--- config.mk ---
export PLATFORM = asap7
export DESIGN_NAME = lift_request_scheduler
export DESIGN_NICKNAME = d
export VERILOG_FILES = /design/src/rtl/lift_request_scheduler.sv
export SDC_FILE = /design/constraint.sdc
export NUM_CORES = 1
export LEC_CHECK = 0
export CAP_MARGIN = 5
export CORE_ASPECT_RATIO = 0.9
export CORE_UTILIZATION = 49
export CORNER = BC
export CTS_CLUSTER_SIZE = 16
export DETAILED_ROUTE_END_ITERATION = 16
export DONT_BUFFER_PORTS = 1
export GPL_TIMING_DRIVEN = 0
export PLACE_DENSITY = 0.62
export SYNTH_ARGS = -nofsm -noshare
export SYNTH_HDL_FRONTEND = slang
export SYNTH_SLANG_ARGS = --single-unit
--- constraint.sdc ---
# times in ps, capacitances in fF
create_clock -name clk -period 470 [get_ports clk]
set_input_delay 70.5 -clock clk [delete_from_list [all_inputs] [get_ports clk]]
set_output_delay 70.5 -clock clk [all_outputs]
set_load 1 [all_outputs]
--- src/rtl/lift_request_scheduler.sv ---
// Per-car SCAN lift scheduler: latches floor requests and sequences direction,
// motion and door_open for the car movement model, using floor_sense as feedback.
module lift_request_scheduler #(
  parameter int N_FLOORS      = 4,
  parameter int DOOR_OPEN_REQ = 100,
  parameter bit IDLE_DIR_UP   = 1'b1
) (
  input  logic                clk,
  input  logic                reset,
  input  logic [N_FLOORS-1:0] req_in,
  input  logic [N_FLOORS-1:0] floor_sense,
  output logic                direction,
  output logic                motion,
  output logic                door_open,
  output logic [N_FLOORS-1:0] current_floor,
  output logic [N_FLOORS-1:0] pending,
  output logic                fault
);
  localparam int TW = (DOOR_OPEN_REQ > 1) ? $clog2(DOOR_OPEN_REQ) : 1;
  localparam logic [N_FLOORS-1:0] ONE = N_FLOORS'(1);
  localparam logic [TW-1:0] T_LAST = TW'(DOOR_OPEN_REQ - 1);

  typedef enum logic [1:0] {IDLE, MOVE, STOP, DOOR} state_t;

  state_t              state_q, state_d;
  logic                dir_d, motion_d, door_d, arrived_q;
  logic [TW-1:0]       timer_q, timer_d;
  logic [N_FLOORS-1:0] clr, below_m, above_m, req_lat;
  logic                fs_onehot, fs_multi, arrival, at_end;
  logic                req_ahead, req_behind, here_pend;

  assign fs_multi   = |(floor_sense & (floor_sense - ONE));
  assign fs_onehot  = (|floor_sense) && !fs_multi;
  assign below_m    = current_floor - ONE;
  assign above_m    = ~(below_m | current_floor);
  assign req_ahead  = direction ? |(pending & above_m) : |(pending & below_m);
  assign req_behind = direction ? |(pending & below_m) : |(pending & above_m);
  assign here_pend  = |(pending & current_floor);
  // The departure floor's contact is ignored until the car has left it.
  assign arrival    = (state_q == MOVE) && fs_onehot && !arrived_q;
  assign at_end     = direction ? floor_sense[N_FLOORS-1] : floor_sense[0];
  // Re-requests for the floor whose door is open only extend the door time.
  assign req_lat    = req_in & ~((state_q == DOOR) ? current_floor : '0);

  always_comb begin
    state_d  = state_q;
    dir_d    = direction;
    motion_d = motion;
    door_d   = door_open;
    timer_d  = timer_q;
    clr      = '0;
    unique case (state_q)
      IDLE: if (!fault) begin
        if (here_pend) begin
          state_d = DOOR;
          door_d  = 1'b1;
          timer_d = '0;
          clr     = current_floor;
        end else if (req_ahead) begin
          state_d  = MOVE;
          motion_d = 1'b1;
        end else if (req_behind) begin
          dir_d = ~direction;
        end
      end
      MOVE: if (arrival && ((|(pending & floor_sense)) || at_end)) begin
        state_d  = STOP;
        motion_d = 1'b0;
      end
      STOP: if (here_pend) begin
        state_d = DOOR;
        door_d  = 1'b1;
        timer_d = '0;
        clr     = current_floor;
      end else begin
        state_d = IDLE;
      end
      DOOR: if (|(req_in & current_floor)) begin
        timer_d = '0;
      end else if (timer_q == T_LAST) begin
        door_d  = 1'b0;
        state_d = IDLE;
      end else begin
        timer_d = timer_q + 1'b1;
      end
    endcase
    // Ambiguous floor contact: halt and park in IDLE until reset.
    if (fs_multi) begin
      state_d  = IDLE;
      motion_d = 1'b0;
      door_d   = 1'b0;
      clr      = '0;
    end
  end

  always_ff @(posedge clk or negedge reset) begin
    if (!reset) begin
      state_q       <= IDLE;
      direction     <= IDLE_DIR_UP;
      motion        <= 1'b0;
      door_open     <= 1'b0;
      current_floor <= ONE;
      pending       <= '0;
      fault         <= 1'b0;
      timer_q       <= '0;
      arrived_q     <= 1'b1;
    end else begin
      state_q   <= state_d;
      direction <= dir_d;
      motion    <= motion_d;
      door_open <= door_d;
      timer_q   <= timer_d;
      pending   <= (pending | req_lat) & ~clr;
      if (fs_onehot) current_floor <= floor_sense;
      if (fs_multi) fault <= 1'b1;
      if (state_q == MOVE) begin
        if (floor_sense == '0) arrived_q <= 1'b0;
        else if (arrival) arrived_q <= 1'b1;
      end
    end
  end
endmodule

==> run_results.csv, run 1 <==
group,metric,value,unit
run_status,outcome,"complete, no violations",
detailed_routing,drt-m2-wl,176,um
sta,setup_ws,256.2,ps
detailed_routing,detailedRoute.firstIterationViolations,28,
sta,setup_repair_after_global_routing_missed_its_margin,"false",
global_routing,grt_usage,6.824,%
detailed_routing,routed_via_density,6.966,
hold_path,min_path_type,"in2async",
detailed_routing,routed.top_layer,"M5",
cts,cts_repair_resize_count,0,
detailed_routing,routed-wl-m3,198,um
detailed_routing,drt_first_pass_iters,2,
cells_and_area,mostFrequentLayoutCells,"22 x DFFASRHQNx1, 22 x TIEHIx1, 20 x INVx1",
setup_path,timing.critical_path.from_type,"register",
setup_path,crit-reg2reg-launch,"current_floor[3]$_DFFE_PN0P_",
synth,synth_largest_area_cell,"DFFASRHQNx1",
job,max-cap-violations,0,
die,design.portCount,22,
synth,synthDominantCellAreaShare,36.41,%
sta,min_period,213.8,ps
cts,hold_buffers,0,
setup_path,reg2reg_to,"timer_q[1]$_DFFE_PN0P_",
die,core_region_area,44.26,um2
cts,cts_root_buffer,"BUFx2",
cells_and_area,layout-drive-gt1-share,26.84,%
sta,fin_hold_ws,9.001,ps
power,worst_ir_drop_vdd,0.002377,V
detailed_routing,ant_nets,0,
placed_design,routabilityCongestion,0.5415,
setup_path,worst-endpoint-required,494,ps
detailed_routing,route.final.wire_length,431,um
placed_design,port-buffer-count,0,
synth,netlist-cell-type-count,34,
detailed_routing,post_drt_wl_per_cell,1.826,um
die,die_w,9.206,um
sta,report.final.hold_viol_count,0,
sta,skew,3.389,ps
setup_path,crit_path_max_fanout,8,
cells_and_area,final_net_count,201,
setup_path,rr_worst_depth,6,
setup_path,timing.setup.critical_path_class,"reg2reg",
sta,slew_viol_final,0,
synth,postSynthAreaPerCell,0.1388,um2
synth,synth.cell_area,22.91,um2
synth,synth_cells,165,
global_routing,grt_max_degree,23,
cts,cts_tree,"built",
sta,finalCritPeriodShare,45.49,%
cts,cts_inserted_buffers,3,
die,initial_utilization,51.75,%
synth,synth.area.top_cells,"DFFASRHQNx1 36%, OA21x2 4.9%, AOI21x1 4.6%",
global_routing,grt_pass1_wl,687,um
sta,tightestPinTransition,63.51,ps
cts,cts-root-to-sink-buffers,2,
cells_and_area,area.growth.synth_to_final,11.14,%
cts,postCtsSetupRepairBufs,0,
sta,max_slew_headroom_at_the_worst_pin,80.15,%
setup_path,cp-end-kind,"register",
detailed_routing,m4RoutedLength,43,um
sta,setup_viol_count_final,0,
cts,cts.sink_count,22,
die,placementRows,23,
setup_path,worst-r2r-setup-slack,256,ps
placed_design,preCtsSetupSlack,232.5,ps
power,p_leak,12.70,nW
global_routing,vias_in_the_first_global_route,1479,
die,die_height,8.485,um
cells_and_area,layout.cell_area.non_filler,25.46,um2
die,fp.dieArea,78.11,um2
synth,synthesis.yosys.warnings,1,
placed_design,place.detailed.hpwl,334.1,um
detailed_routing,drc,0,
cells_and_area,number_of_diodes,0,
detailed_routing,detailroute.via_count,1644,
cts,clk_latency,37,ps
cts,cts.clk_slew.worst_paths,30,ps
placed_design,placed_cell_area,25.17,um2
setup_path,crit_start,"current_floor[3]$_DFFE_PN0P_",
setup_path,crit_path_end,"timer_q[1]$_DFFE_PN0P_",
sta,max_freq,4677,MHz
synth,synth.yosys.seq_area_share,36.41,%
sta,fin_setup_tns,0,ps
power,p_per_area,7852,nW/um2
cts,cts_htree_levels,1,
global_routing,congestion_overflow_gr,0,
setup_path,cp.arrival,238,ps
synth,synth.ff_latch_count,22,
critical path, cell delays in order (launching register included):
cell and delay [ps]:
DFFASRHQNx1 61, INVx2 17, AO22x1 25, OR3x2 34, OA211x2 32, XOR2x1 21, NOR2x1 8
area by class of cell:
type / count / area (um2)
inverter: 26 / 1.268
clock buffer: 3 / 0.2187
sequential: 22 / 8.340
tie: 22 / 0.9623
fill: 266 / 18.81
buffer: 9 / 1.108
tap: 46 / 1.341
clock inverter: 1 / 0.07290
multi-input combinational: 107 / 12.15
worst min-delay path by stage:
stage,endpoint,slack [ps]
floorplan,fault$_DFFE_PN0P_,40
global placement,fault$_DFFE_PN0P_,44
detailed placement,fault$_DFFE_PN0P_,43
CTS,direction$_DFFE_PN1P_,9
global route,direction$_DFFE_PN1P_,8
finish,direction$_DFFE_PN1P_,9
metrics by stage:
stage               std cells  util [%]  power, mW
floorplan                 186         -     0.1592
global placement          232     56.85     0.1663
detailed placement        232     56.85     0.1671
CTS                       236     57.51     0.1999
global route              236     57.51     0.2060
finish                    236     57.51     0.1999
routing by layer:
| layer | vias to the layer above | track usage, % |
|---|---|---|
| M1 | 597 | - |
| M2 | 934 | 15.82 |
| M3 | 99 | 13.31 |
| M4 | 14 | 2.522 |
| M5 | 0 | 1.549 |
| M6 | 0 | 0 |
| M7 | - | 0 |
state kept, by name, indices dropped and copies added (netlist names):
name	flops
door_open	1
current_floor	4
state_q	2
motion	1
direction	1
arrived_q	1
fault	1
timer_q	7
pending	4
cells by family (layout without fill, tap and decap cells):
family | count (synthesis) | in the layout | share of synthesized area [%]
AOI/OAI and AO/OA | 62 | 62 | 32.65
xor gates and xnor gates | 5 | 5 | 3.692
adders and majority gates | 1 | 1 | 0.5729
buffers and inverters | 35 | 39 | 10.38
DFF | 22 | 22 | 36.41
other | 1 | 22 | 0.1910
and+or+nand+nor | 39 | 39 | 16.10
power by group:
group          leakage (nW)  internal (mW)  total, mW  switching (mW)
Combinational          10.1         0.0413     0.0892          0.0479
Sequential             2.46         0.0665     0.0767          0.0102
Clock                 0.179         0.0100     0.0340          0.0240
synthesized netlist by cell type, drive strengths merged:
library cell,instances
INV,26
DFFASRHQN,22
OA21,11
AOI21,9
BUF,9
NAND2,8
NOR2,8
OAI21,8
AO21,7
OA211,7
OR3,7
AO22,6
AND3,5
AOI22,4
AND2,3
AO32,3
OR2,3
OR4,3
XNOR2,3
AOI221,2
NOR3,2
OA22,2
OAI22,2
XOR2,2
AO31,1
MAJ,1
TIEHI,1
(Power assumes the default switching activity.)
==> run 2: changes to the inputs <==
- ABC_AREA: not set -> 1
- PLACE_DENSITY: 0.62 -> 0.65
- clock period: 470 -> 170 ps (I/O delays scaled with it)
==> run 2 against run 1 <==
The flow now finishes with violations (setup timing). Largest power group unchanged. Non-clock buffer count is 41 higher. Count of clock-buffer cells in the layout rose by 1. Utilization is 7.0 points higher. Cell count up 37%. Maximum frequency grew 12%. Critical endpoint unchanged.
==> run_results.csv, run 2 <==
group,metric,value,unit
cts,cts_inserted_buffers,3,
cells_and_area,multi_input_area,15.73,um2
sta,max_freq,5243,MHz
power,worst_ir_drop_vdd,0.004569,V
setup_path,timing.critical_path.from_type,"register",
synth,synth.area.top_cells,"DFFASRHQNx1 31%, NOR2x1 8.6%, OAI21x1 7.5%",
synth,synth_largest_area_cell,"DFFASRHQNx1",
cells_and_area,mostFrequentLayoutCells,"27 x INVx1, 25 x BUFx3, 24 x NOR2x1",
sta,max_slew_headroom_at_the_worst_pin,75.42,%
die,initial_utilization,51.02,%
setup_path,cp-end-kind,"register",
cells_and_area,layout_commonest_cell,"INVx1",
detailed_routing,post_drt_wl_per_cell,1.582,um
setup_path,cp_slowest_cell,"DFFASRHQNx1",
detailed_routing,routed_via_density,5.898,
setup_path,crit_path_end,"timer_q[1]$_DFFE_PN0P_",
synth,synth.ff_latch_count,22,
setup_path,max_stage_delay,46,ps
cells_and_area,ff_latch_area,8.340,um2
global_routing,grt_max_degree,23,
synth,netlist-cell-type-count,35,
sta,skew,3.115,ps
sta,finalCritPeriodShare,112.2,%
detailed_routing,drt_first_pass_iters,2,
setup_path,cp.arrival,216,ps
detailed_routing,ant_nets,0,
placed_design,routabilityCongestion,0.5404,
sta,setup_viol_count_final,16,
cells_and_area,area.growth.synth_to_final,26.53,%
global_routing,vias_in_the_first_global_route,1868,
cts,cts_root_buffer,"BUFx2",
synth,synthesis.yosys.warnings,1,
synth,synthSimpleGateAreaFrac,28.95,%
detailed_routing,drc,0,
cts,cts-root-to-sink-buffers,2,
cells_and_area,largest_reg_flops,7,
setup_path,critical_path_cell_by_cell,"BUFx6f, NOR2x2, NOR2x1, AND3x4, NAND2x2, NAND2x2, NOR2x2, BUFx3, OAI22x1",
detailed_routing,route.final.wire_length,511,um
power,power_after_layout,0.7678,mW
detailed_routing,detailroute.via_count,1905,
synth,synth-compound-area-share,25.60,%
global_routing,congestion_overflow_gr,0,
sta,setup_repair_after_global_routing_missed_its_margin,"true",
global_routing,grt_pass1_wl,862,um
die,core_region_area,52.12,um2
synth,synthDominantCellAreaShare,31.36,%
synth,main_combinational_cell_family_by_area_after_synthesis,"simple AND/OR/NAND/NOR gates",
cells_and_area,final_net_count,284,
die,fp.dieArea,87.78,um2
run_status,outcome,"finished with violations",
die,design.portCount,22,
synth,synth.yosys.seq_area_share,31.36,%
setup_path,worst-r2r-setup-slack,-21,ps
cells_and_area,largest_registers,"timer_q x7, current_floor x4, pending x4",
setup_path,crit-reg2reg-launch,"current_floor[0]$_DFFE_PN1P_",
cells_and_area,postLayoutCoreUtil,64.56,%
placed_design,port-buffer-count,0,
sta,tightestPinTransition,78.65,ps
cells_and_area,number_of_diodes,0,
setup_path,crit_path_max_fanout,8,
setup_path,reg2reg_to,"timer_q[1]$_DFFE_PN0P_",
synth,synth_cells,205,
power,p_leak,19.99,nW
cells_and_area,largest_register,"timer_q",
global_routing,grt_usage,7.622,%
placed_design,place.detailed.hpwl,376.9,um
synth,post_synth_most_frequent_cells,"28 x INVx1, 26 x NOR2x1, 22 x DFFASRHQNx1, 20 x NAND2x1, 17 x OAI21x1",
sta,setup_ws,-20.75,ps
sta,slew_viol_final,0,
setup_path,rr_worst_depth,9,
synth,post_synth_xor_area_fraction,3.015,%
cts,clk_latency,36,ps
sta,min_period,190.7,ps
detailed_routing,detailedRoute.firstIterationViolations,21,
job,max-cap-violations,0,
die,die_height,8.989,um
cells_and_area,final-instance-count-excl-fill,323,
die,placementRows,25,
cts,cts.clk_slew.worst_paths,29,ps
synth,synth_most_common_cell,"INVx1",
synth,async_reset_ff_share,100.0,%
setup_path,crit_start,"current_floor[0]$_DFFE_PN1P_",
synth,synth.cell_area,26.59,um2
setup_path,worst-endpoint-required,195,ps
cells_and_area,fillers,299,
synth,postSynthAreaPerCell,0.1297,um2
run_status,violated_checks,"setup timing",
sta,report.final.hold_viol_count,0,
power,p_per_area,22820,nW/um2
synth,synthAdderAreaFrac,0,%
die,die_w,9.765,um
setup_path,timing.setup.critical_path_class,"reg2reg",
cts,cts_tree,"built",
hold_path,min_path_type,"in2reg",
placed_design,dp.cells,276,
synth,synth_top_flop_cell,"DFFASRHQNx1",
cts,cts.sink_count,22,
cells_and_area,layout-drive-gt1-share,37.36,%
cts,cts_htree_levels,1,
run 2: changes by cell type in the layout (fill, tap and decap cells not counted), sizes merged, moves of 6 or more:
cell	change
OA211	-6
OA21	-7
OAI21	+9
NOR2	+23
OR3	-7
INV	+10
BUF	+42
AO22	-6
NAND2	+18
run 2: area by class of cell:
cell class | count | area share [%]
clock buffers | 4 | 1.170
inverters | 37 | 6.066
plain buffers | 7 | 2.773
flip-flops and latches | 22 | 24.78
tie cells | 22 | 2.860
multi-input cells | 138 | 46.75
repair buffers | 43 | 11.27
well taps | 50 | 4.333
run 2: through the flow:
| step | hold slack [ps] | setup WS, ps | setup TNS (ps) | instance area, um2 |
|---|---|---|---|---|
| 2_1_floorplan | -0.2917 | -18.40 | -158.3 | 27.72 |
| 3_3_place_gp | 6.708 | -30.80 | -331.4 | 29.17 |
| 3_5_place_dp | 6.489 | -31.89 | -341.9 | 29.17 |
| 4_1_cts | 3.762 | -17.84 | -202.0 | 33.13 |
| 5_1_grt | 3.919 | -25.77 | -334.1 | 33.65 |
| 6_report | 4.653 | -20.75 | -247.9 | 33.65 |
run 2: report_power, final:
part           leakage, nW  switching (mW)  internal, mW  total, mW
clock                0.283          0.0637        0.0507      0.114
combinational         17.2           0.252         0.187      0.439
sequential            2.47          0.0254         0.188      0.214
run 2: cell families after synthesis:
group                  after synthesis
AND/OR/NAND/NOR                     75
AO/OA/AOI/OAI                       58
flip-flops                          22
XOR/XNOR                             5
other                                1
buffers and inverters               44
run 2: metal layers:
layer  global-route usage [%]  wire (um)
M7                          0          0
M6                          0          0
M5                      1.459          9
M4                      1.740         45
M3                      17.14        264
M2                      16.19        192
run 2: critical path: cells and delay by family, from the launching register on:
kind                   cells  cell delay [ps]
AND/OR/NAND/NOR            6               82
flip-flops                 1               46
buffers and inverters      2               39
AO/OA/AOI/OAI              1                8
run 2: what timing repair did:
| item | in CTS | in global routing |
|---|---|---|
| setup endpoints to repair | 16 | 16 |
| hold buffers | 16 | 0 |
| pin swaps | 13 | 9 |
| hold endpoints to repair | 30 | 0 |
| resized for setup | 7 | 0 |
| setup buffers | 21 | 6 |
run 2: worst min path at each step:
stage                                               to  cells after the start            from  slack [ps]
after floorplan                  arrived_q$_DFFE_PN1P_                      0           reset        -0.3
after global placement           direction$_DFFE_PN1P_                      0           reset           7
after detailed placement         direction$_DFFE_PN1P_                      0           reset           6
after CTS                 current_floor[2]$_DFFE_PN0P_                      3  floor_sense[3]           4
after global routing      current_floor[2]$_DFFE_PN0P_                      3  floor_sense[3]           4
final                     current_floor[2]$_DFFE_PN0P_                      3  floor_sense[3]           5
==> run 3: changes to the inputs <==
- BUFFER_PORTS_ARGS: not set -> -buffer_cell BUFx2_ASAP7_75t_R
- DONT_BUFFER_PORTS: 1 -> not set
- PLACE_DENSITY: 0.65 -> 0.83
==> run 3 against run 2 <==
The flow still finishes with violations (setup timing). Clock power decreased by 17%. Maximum frequency rose by 1.5%. Sequential cell count unchanged. Routed wire length decreased by 3.7%. Critical path type unchanged. Largest power group unchanged.
==> run_results.csv, run 3 (same netlist as run 2, synthesis figures left out) <==
group,metric,value,unit
run_status,outcome,"finished with violations",
run_status,violated_checks,"setup timing",
placed_design,placed_cell_area,30.71,um2
hold_path,min_path_type,"in2reg",
sta,setup_repair_after_global_routing_missed_its_margin,"true",
setup_path,crit_path_max_fanout,7,
setup_path,cp-end-kind,"register",
sta,max_freq,5319,MHz
detailed_routing,ant_nets,0,
cts,cts_tree,"built",
sta,tightestPinTransition,77.49,ps
detailed_routing,route.final.wire_length,492,um
hold_path,whs_path_depth,2,
sta,slew_viol_final,0,
setup_path,cp_slowest_cell,"DFFASRHQNx1",
setup_path,crit_start,"current_floor[0]$_DFFE_PN1P_",
placed_design,port-buffer-count,21,
global_routing,grt_pass1_wl,820,um
cells_and_area,ff_latch_area,8.340,um2
cells_and_area,largest_registers,"timer_q x7, current_floor x4, pending x4",
sta,setup_viol_count_final,15,
cts,cts.clk_slew.worst_paths,31,ps
die,core_region_area,52.12,um2
cells_and_area,layout-drive-gt1-share,41.96,%
power,p_per_area,22240,nW/um2
setup_path,critical_path_cell_by_cell,"BUFx6f, NOR2x2, NOR2x1, AND3x4, NAND2x2, NAND2x2, NOR2x2, BUFx6f, OAI22x1",
die,fp.dieArea,87.78,um2
cts,cts_root_buffer,"BUFx2",
detailed_routing,drt_first_pass_iters,4,
detailed_routing,routed_via_density,5.955,
setup_path,worst-endpoint-required,196,ps
cells_and_area,final_net_count,297,
detailed_routing,drc,0,
setup_path,worst-r2r-setup-slack,-18,ps
cells_and_area,final-instance-count-excl-fill,336,
job,max-cap-violations,0,
cells_and_area,layout.cell_area.non_filler,34.66,um2
cells_and_area,multi_input_area,15.97,um2
setup_path,crit-reg2reg-launch,"current_floor[0]$_DFFE_PN1P_",
global_routing,vias_in_the_first_global_route,1847,
detailed_routing,post_drt_wl_per_cell,1.464,um
die,die_w,9.765,um
sta,report.final.hold_viol_count,0,
setup_path,timing.critical_path.from_type,"register",
cts,cts-root-to-sink-buffers,2,
sta,max_slew_headroom_at_the_worst_pin,75.79,%
die,design.portCount,22,
detailed_routing,detailroute.via_count,2001,
setup_path,crit_cells,9,
global_routing,grt_max_degree,23,
placed_design,place.detailed.hpwl,344.5,um
global_routing,congestion_overflow_gr,0,
sta,finalCritPeriodShare,110.6,%
detailed_routing,detailedRoute.firstIterationViolations,35,
global_routing,grt_usage,7.269,%
die,die_height,8.989,um
setup_path,rr_worst_depth,9,
cts,cts_inserted_buffers,3,
setup_path,timing.setup.critical_path_class,"reg2reg",
setup_path,cp.arrival,214,ps
power,power_after_layout,0.7706,mW
cells_and_area,mostFrequentLayoutCells,"30 x BUFx2, 30 x BUFx3, 26 x INVx1",
cells_and_area,largest_register,"timer_q",
sta,skew,3.321,ps
setup_path,crit_path_end,"timer_q[3]$_DFFE_PN0P_",
placed_design,routabilityCongestion,0.5301,
cts,cts_htree_levels,1,
placed_design,dp.cells,297,
cts,cts.sink_count,22,
cells_and_area,number_of_diodes,0,
setup_path,max_stage_delay,47,ps
power,worst_ir_drop_vdd,0.005917,V
cells_and_area,largest_reg_flops,7,
setup_path,critical_path_buf_inv_count,2,
setup_path,reg2reg_to,"timer_q[3]$_DFFE_PN0P_",
cells_and_area,fillers,283,
cts,clk_latency,37,ps
setup_path,cpLargestDelayFamily,"simple AND/OR/NAND/NOR gates",
die,initial_utilization,51.02,%
power,p_leak,20.73,nW
cells_and_area,area.growth.synth_to_final,30.32,%
sta,setup_ws,-18.02,ps
sta,min_period,188.0,ps
die,placementRows,25,
[run 3: layout make-up]
class	count	share of cell area, %
Multi-Input combinational cell	138	46.07
Sequential cell	22	24.06
Timing Repair Buffer	57	13.80
Inverter	37	6.016
Tap cell	50	4.207
Tie cell	22	2.777
Buffer	6	2.230
Clock buffer	3	0.6310
Clock inverter	1	0.2103
[run 3: layer usage]
| metal | GRT usage [%] | up-vias | wire length [um] |
|---|---|---|---|
| M7 | 0 | - | 0 |
| M6 | 0 | 0 | 0 |
| M5 | 2.314 | 0 | 15 |
| M4 | 1.648 | 13 | 40 |
| M3 | 14.95 | 94 | 242 |
| M2 | 16.27 | 1102 | 193 |
| M1 | - | 792 | - |
[run 3: repair_timing]
item | CTS | global route
endpoints found under the hold margin | 23 | 0
gates resized for setup | 12 | 3
pin swaps | 19 | 16
setup endpoints to repair | 16 | 16
hold buffers | 5 | 0
setup buffers | 20 | 13
[run 3: metrics by stage]
step / hold WS, ps / setup WS [ps] / util [%] / setup TNS [ps]
6_report: 1.940 / -18.02 / 66.49 / -190.6
5_1_grt: 0.4746 / -24.21 / 66.49 / -279.7
4_1_cts: 1.802 / -16.79 / 64.28 / -154.1
3_5_place_dp: 38.91 / -29.88 / 58.91 / -336.0
3_3_place_gp: 38.47 / -30.61 / 58.91 / -328.7
2_1_floorplan: -0.2917 / -18.40 / - / -158.3
[run 3: power breakdown]
part | internal (mW) | switching, mW
registers | 0.188 | 0.0258
clock network | 0.0277 | 0.0669
logic | 0.198 | 0.263
total | 0.414 | 0.356
[run 3: how the worst min path moves through the flow]
stage / start / to / slack [ps]
2_1_floorplan: reset / arrived_q$_DFFE_PN1P_ / -0.3
3_3_place_gp: arrived_q$_DFFE_PN1P_ / arrived_q$_DFFE_PN1P_ / 38
3_5_place_dp: arrived_q$_DFFE_PN1P_ / arrived_q$_DFFE_PN1P_ / 39
4_1_cts: floor_sense[1] / current_floor[1]$_DFFE_PN0P_ / 2
5_1_grt: floor_sense[1] / current_floor[1]$_DFFE_PN0P_ / 0.5
6_report: floor_sense[1] / current_floor[1]$_DFFE_PN0P_ / 2
